===== src/rtl/pipelined_adder.sv =====
// pipelined_adder: segmented ripple-carry adder/subtractor, one carry segment per stage, valid/ready with backpressure
module pipelined_adder #(
  parameter int WIDTH  = 16,
  parameter int STAGES = 4
) (
  input  logic             clk,
  input  logic             rst,
  input  logic             in_valid,
  output logic             in_ready,
  input  logic [WIDTH-1:0] a,
  input  logic [WIDTH-1:0] b,
  input  logic             cin,
  input  logic             sub,
  output logic             out_valid,
  input  logic             out_ready,
  output logic [WIDTH-1:0] sum,
  output logic             cout,
  output logic             ovf
);
  localparam int SEG = WIDTH / STAGES;
  logic             v  [STAGES];
  logic             c  [STAGES];
  logic [WIDTH-1:0] ar [STAGES];
  logic [WIDTH-1:0] br [STAGES];
  logic [WIDTH-1:0] sr [STAGES];
  logic             adv;
  assign adv       = out_ready || !out_valid;
  assign in_ready  = adv;
  assign out_valid = v[STAGES-1];
  assign sum       = sr[STAGES-1];
  assign cout      = c[STAGES-1];
  assign ovf       = (ar[STAGES-1][WIDTH-1] == br[STAGES-1][WIDTH-1]) && (sr[STAGES-1][WIDTH-1] != ar[STAGES-1][WIDTH-1]);
  for (genvar i = 0; i < STAGES; i++) begin : g_st
    logic [WIDTH-1:0] ai, bi, si, so;
    logic             ci, vi, co;
    logic [SEG-1:0]   seg;
    if (i == 0) begin : g_in
      assign ai = a;
      assign bi = sub ? ~b : b;
      assign ci = sub | cin;
      assign si = '0;
      assign vi = in_valid;
    end else begin : g_mid
      assign ai = ar[i-1];
      assign bi = br[i-1];
      assign ci = c[i-1];
      assign si = sr[i-1];
      assign vi = v[i-1];
    end
    assign {co, seg} = {1'b0, ai[i*SEG +: SEG]} + {1'b0, bi[i*SEG +: SEG]} + {{SEG{1'b0}}, ci};
    always_comb begin
      so = si;
      so[i*SEG +: SEG] = seg;
    end
    always_ff @(posedge clk) begin
      if (rst) begin
        v[i]  <= 1'b0;
        c[i]  <= 1'b0;
        ar[i] <= '0;
        br[i] <= '0;
        sr[i] <= '0;
      end else if (adv) begin
        v[i]  <= vi;
        c[i]  <= co;
        ar[i] <= ai;
        br[i] <= bi;
        sr[i] <= so;
      end
    end
  end
endmodule

===== config.mk =====
export PLATFORM = ihp-sg13g2
export DESIGN_NAME = pipelined_adder
export DESIGN_NICKNAME = d
export VERILOG_FILES = /design/src/rtl/pipelined_adder.sv
export SDC_FILE = /design/constraint.sdc
export NUM_CORES = 1
export LEC_CHECK = 0
export ABC_AREA = 1
export BUFFER_PORTS_ARGS = -buffer_cell sg13g2_buf_4
export CAP_MARGIN = 20
export CORE_MARGIN = 22
export CORE_UTILIZATION = 57
export DETAILED_ROUTE_END_ITERATION = 8
export PLACE_DENSITY = 0.81
export SYNTH_ARGS = -nofsm -noshare
export SYNTH_HDL_FRONTEND = slang
export SYNTH_SLANG_ARGS = --single-unit

===== constraint.sdc =====
create_clock -name clk -period 1 [get_ports clk]
set_input_delay 0.05 -clock clk [delete_from_list [all_inputs] [get_ports clk]]
set_output_delay 0.05 -clock clk [all_outputs]
set_load 0.02 [all_outputs]

==> results.json, run 1 <==
{
  "drv_cap": 0,
  "r2r_setup_slack_ns": -0.15,
  "post-route-period-util_pct": 115.2,
  "drc": 0,
  "setup_ws_ns": -0.1517,
  "gp_congestion": 0.4909,
  "setup_viol": 9,
  "route.vias.total": 3972,
  "arrival_ns": 1.36,
  "worstHoldStart": "a[2]",
  "final_area_um2": 11380,
  "finalNonFillerCells": 760,
  "failed_checks": "fanout limit, setup timing",
  "drv_slew": 0,
  "synth_seq_cells": 98,
  "syn_to_final_growth_pct": 41.41,
  "fin_util_pct": 81.93,
  "h-tree-depth": 4,
  "place_ws_ns": -0.1032,
  "reg2regPathDepth": 11,
  "status": "finished, violations left",
  "synth_largest_area_cell": "dfrbpq_1",
  "powerDensity_nw_per_um2": 760.7,
  "dr_wl_metal4_mm": 1.154,
  "synth_area_leaders": "dfrbpq_1 (60%), nand2_1 (13%), o21ai_1 (11%)",
  "nNetsFinal": 786,
  "core_um2": 13890,
  "io_pins": 58,
  "yosysTopAreaCellShare_pct": 59.65,
  "rows": 31,
  "dp_cells": 676,
  "postRouteWirelength_mm": 16.98,
  "wl_metal3_mm": 6.309,
  "grt_usage_pct": 7.867,
  "num_tap_cells": 0,
  "drtPass1Iterations": 4,
  "whs_path_depth": 4,
  "numPortBuffers": 57,
  "min_path_type": "input pin to flip-flop",
  "hpwl_mm": 10.69,
  "clockBufferDepth": 2,
  "syn_avg_cell_area_um2": 16.63,
  "rsz0062_at_grt": "yes",
  "grt_antenna_before_repair": 0,
  "worst_pin_slew_ns": 0.2546,
  "viasPerCell": 5.226,
  "crit_path_end_kind": "flip-flop",
  "clock-root-buffer": "buf_4",
  "grt_pass1_vias": 3849,
  "max_slew_margin_pct": 89.85,
  "die-area_um2": 26510,
  "drt.antenna.violating_nets": 0,
  "cp_max_fo": 2,
  "insertion_delay_ns": 0.34,
  "whs_ns": 0.05115,
  "nFillCells": 462,
  "clock-skew-final_ns": 0.005565,
  "drt_iter0_drc": 234,
  "grt_overflow": 0,
  "finalHoldViolCount": 0,
  "min_to": "sr[0][2]$_SDFFCE_PN0P_",
  "max_freq_mhz": 868.3,
  "clock_sinks": 98,
  "ys_warn_count": 1,
  "r2r-end": "c[0][1]$_DFFE_PP_",
  "startpoint_type": "flip-flop",
  "die_h_um": 162.8,
  "drive_gt1_share_pct": 20.66,
  "worstReg2RegStart": "br[0][4]$_SDFFCE_PN0P_",
  "required_ns": 1.21,
  "drv_fanout": 1,
  "wire_per_inst_um": 22.34,
  "diodes": 0,
  "die_w_um": 162.8,
  "grt_max_degree": 17,
  "syn-instance-count": 484,
  "placed_cell_area_um2": 9878,
  "clk_pin_slew_ns": 0.04,
  "synth.distinct_cells": 23,
  "drt-metal2-wl_mm": 9.514,
  "initial_utilization_pct": 57.93,
  "power.leakage_uw": 0.2634,
  "grt_first_pass_wirelength_mm": 23.84,
  "crit_type": "flip-flop to flip-flop",
  "cts_tree": "built",
  "cts_made_buffers": 17,
  "ir_drop_mv": 11.18,
  "synth_seq_area_share_pct": 59.65,
  "layout_min_cycle_time_ns": 1.152,
  "syn_area_um2": 8049
}
[synthesized netlist by cell type]
cell type	count
o21ai_1	101
buf_8	1
inv_2	1
nand3_1	4
or2_1	1
dfrbpq_1	98
a21oi_1	3
xor2_1	17
nor2b_1	2
buf_1	13
xnor2_1	14
nand2b_1	1
tiehi	1
a21o_1	2
nand2_1	141
nor2_2	1
a21oi_2	1
nor2_1	13
nand2_2	6
buf_16	1
inv_1	54
buf_2	7
nand3b_1	1
[timing repair]
| item | 4_1_cts | 5_1_grt |
|---|---|---|
| hold endpoints to repair | 27 | 0 |
| gates resized for setup | 19 | 61 |
| pin swaps | 12 | 17 |
| setup buffers | 25 | 14 |
| hold buffers | 27 | 0 |
| setup endpoints to repair | 59 | 67 |
| cloned | 0 | 0 |
[cells in the final DEF (no fill, tap or decap), types with 27 or more instances in the layout]
cell type      instances
buf_1                 49
buf_4                 61
buf_8                 29
dfrbpq_1              93
dlygate4sd3_1         27
inv_1                 67
nand2_1              114
nand2_2               33
o21ai_1              101
tiehi                 98
[registers in the layout (all words and copies together) (netlist names)]
| register | cells |
|---|---|
| v | 4 |
| sr | 40 |
| ar | 25 |
| c | 4 |
| br | 25 |
[routing by layer]
layer   GRT usage [%]  part of all wire, %
Metal5              0                    0
Metal4        0.06930                  6.8
Metal3          11.18                   37
Metal2          21.48                   56
[stage by stage]
stage,TNS (ns),power [uW]
after global placement,-0.1855,6257
after detailed placement,-0.7990,6282
after global routing,-2.557,8918
final,-0.6089,8658
after CTS,-0.1143,8597
after floorplan,0,6052
[worst max-delay path, stage by stage, from the launching register on]
cell	delay [ns]
dfrbpq_1	0.20
xor2_1	0.14
nand2_1	0.10
o21ai_1	0.10
nand2_2	0.10
nand2_2	0.06
nand2_2	0.07
nand2_2	0.05
nand2_2	0.07
nand2_2	0.04
nand2_2	0.05
o21ai_1	0.05
[report_power, final]
| part | switching (uW) | internal (uW) | total, uW |
|---|---|---|---|
| Combinational | 383 | 354 | 737 |
| Clock | 1010 | 1250 | 2260 |
| Sequential | 82.0 | 5580 | 5660 |
| Total | 1470 | 7180 | 8660 |
[worst max path at each step]
| stage | endpoint | cells after the start | slack [ns] | start |
|---|---|---|---|---|
| floorplan | sr[1][16]$_SDFFCE_PN0P_ | 8 | 0.02 | v[3]$_DFFE_PP_ |
| global placement | c[0][1]$_DFFE_PP_ | 11 | -0.04 | ar[0][4]$_SDFFCE_PN0P_ |
| detailed placement | c[1][1]$_DFFE_PP_ | 11 | -0.10 | ar[1][12]$_SDFFCE_PN0P_ |
| CTS | sr[1][31]$_SDFFCE_PN0P_ | 10 | -0.05 | ar[1][12]$_SDFFCE_PN0P_ |
| global route | c[1][1]$_DFFE_PP_ | 11 | -0.24 | br[2][12]$_SDFFCE_PN0P_ |
| finish | c[0][1]$_DFFE_PP_ | 11 | -0.15 | br[0][4]$_SDFFCE_PN0P_ |
[area by class of cell]
cell class	instances	area [um2]	area share, %
clock buffers	17	391.9	3.443
inverters	55	330.2	2.901
tie cells	98	711.2	6.249
multi-input cells	308	2825	24.82
clock inverters	14	76.20	0.6695
flip-flops and latches	98	4810	42.26
repair buffers	170	2237	19.66
[cells by family after synthesis]
family / synth area share (%)
xor gates and xnor gates: 5.591
other: 0.09017
DFF: 59.65
and+or+nand+nor: 15.89
buffers and inverters: 6.560
AOI/OAI and AO/OA: 12.22
No activity file was read; power rests on OpenSTA's default activity.
==> run 2: changes to the inputs <==
CORE_ASPECT_RATIO = 0.5   (was default)
==> results.json, run 2 (same netlist as run 1, synthesis figures left out) <==
{
  "numPortBuffers": 57,
  "grt_usage_pct": 7.927,
  "final_common_cell": "nand2_1",
  "core_um2": 13930,
  "crit_type": "flip-flop to flip-flop",
  "cts_tree": "built",
  "clock-root-buffer": "buf_8",
  "h-tree-depth": 4,
  "required_ns": 1.18,
  "insertion_delay_ns": 0.29,
  "largest_reg_flops": 40,
  "fin_util_pct": 83.03,
  "die_w_um": 212.1,
  "clock_sinks": 98,
  "io_pins": 58,
  "crit_path_end_kind": "flip-flop",
  "powerDensity_nw_per_um2": 866.1,
  "pwr-share-clk_pct": 36.3,
  "power_uw": 10020,
  "drv_cap": 0,
  "max_freq_mhz": 896.1,
  "drtPass1Iterations": 4,
  "post-route-period-util_pct": 111.6,
  "num_tap_cells": 0,
  "cellInternalPower_uw": 8374,
  "sw_frac_of_total_pct": 16.41,
  "min_path_type": "input pin to flip-flop",
  "max_slew_margin_pct": 89.06,
  "startpoint_type": "flip-flop",
  "postRouteWirelength_mm": 15.66,
  "finalHoldViolCount": 0,
  "reg_top3": "sr x40, ar x25, br x25",
  "ir_drop_mv": 16.29,
  "grt_antenna_before_repair": 0,
  "grt_overflow": 0,
  "cp_max_fo": 2,
  "die-area_um2": 27150,
  "layout_min_cycle_time_ns": 1.116,
  "drive_gt1_share_pct": 18.57,
  "nFillCells": 465,
  "drc": 0,
  "seqPwrFrac_pct": 56.6,
  "rows": 22,
  "pwr-share-comb_pct": 7.1,
  "layout_common_cells": "nand2_1 (122), o21ai_1 (101), tiehi (98), dfrbpq_1 (90), inv_1 (67)",
  "gp_congestion": 0.5042,
  "placed_cell_area_um2": 9997,
  "nNetsFinal": 780,
  "setup_ws_ns": -0.1159,
  "drv_fanout": 1,
  "clockBufferDepth": 2,
  "drt_iter0_drc": 192,
  "die_h_um": 128.0,
  "multi_input_area_um2": 2792,
  "grt_pass1_vias": 3912,
  "worst_pin_slew_ns": 0.2742,
  "diodes": 0,
  "clk_pin_slew_ns": 0.03,
  "failed_checks": "fanout limit, setup timing",
  "initial_utilization_pct": 57.78,
  "status": "finished, violations left",
  "drt.antenna.violating_nets": 0,
  "hpwl_mm": 10.71,
  "grt_first_pass_wirelength_mm": 24.33,
  "seq_area_um2": 4815,
  "top_register": "sr",
  "viasPerCell": 4.983,
  "cts_made_buffers": 17,
  "wire_per_inst_um": 20.77,
  "p_switching_uw": 1644,
  "rsz0062_at_grt": "yes",
  "syn_to_final_growth_pct": 43.71,
  "route.vias.total": 3757,
  "power.leakage_uw": 0.2576,
  "arrival_ns": 1.30,
  "grt_max_degree": 17,
  "clock-skew-final_ns": 0.004786,
  "setup_viol": 5,
  "drv_slew": 0,
  "final_area_um2": 11570
}
-- run 2: area by class of cell --
type | count | share of cell area, %
Clock inverter | 14 | 0.6588
Clock buffer | 17 | 6.478
Tie cell | 98 | 6.149
Inverter | 55 | 2.651
Sequential cell | 98 | 41.63
Multi-Input combinational cell | 308 | 24.14
Timing Repair Buffer | 164 | 18.29
-- run 2: metal layers --
metal   global-route usage (%)  up-vias  routed length (um)
Metal1                       -     2028                   -
Metal2                   21.26     1631                8790
Metal3                   11.74       98                6180
Metal4                       0        0                 689
Metal5                       0        -                   0
-- run 2: power by group through the flow --
stage,combinational [uW],clock [uW],sequential (uW)
after floorplan,349,0,5700
after global placement,565,0,5700
after detailed placement,582,0,5710
after CTS,671,3690,5670
after global routing,781,3820,5690
final,709,3630,5680
-- run 2: worst paths after layout --
path | start | depth (start not counted) | endpoint | slack [ns]
worst max-delay path | ar[1][12]$_SDFFCE_PN0P_ | 11 | c[1][1]$_DFFE_PP_ | -0.12
worst min-delay path | a[3] | 5 | c[0][0]$_DFFE_PP_ | 0.04
worst max register to register | ar[1][12]$_SDFFCE_PN0P_ | 11 | c[1][1]$_DFFE_PP_ | -0.12
worst min register to register | br[0][8]$_SDFFCE_PN0P_ | 2 | br[0][8]$_SDFFCE_PN0P_ | 0.29
-- run 2: critical path, stage by stage (launching register included) --
cell and delay (ns):
dfrbpq_2 0.19, xor2_1 0.12, nand2_1 0.08, o21ai_1 0.08
nand2_1 0.12, nand2_2 0.05, nand2_2 0.05, nand2_2 0.05
nand2_1 0.09, o21ai_1 0.06, nand2_1 0.06, nand2_1 0.04
-- run 2: through the flow --
stage          setup slack (ns)  TNS [ns]  instances  hold WS (ns)
6_report                -0.1159   -0.2796        754       0.04365
2_1_floorplan           0.01818         0        581        0.1027
3_5_place_dp            -0.1405   -0.3987        673        0.1904
5_1_grt                 -0.1776    -1.029        754       0.03770
3_3_place_gp           -0.02721  -0.04681        673        0.1869
4_1_cts                -0.08779   -0.2432        749       0.02217
-- run 2: what timing repair did --
item | 4_1_cts | 5_1_grt
setup endpoints to repair | 23 | 43
setup buffers | 18 | 8
pin swaps | 7 | 8
hold buffers | 27 | 0
cloned | 0 | 0
gates resized for setup | 12 | 25
endpoints found under the hold margin | 26 | 0
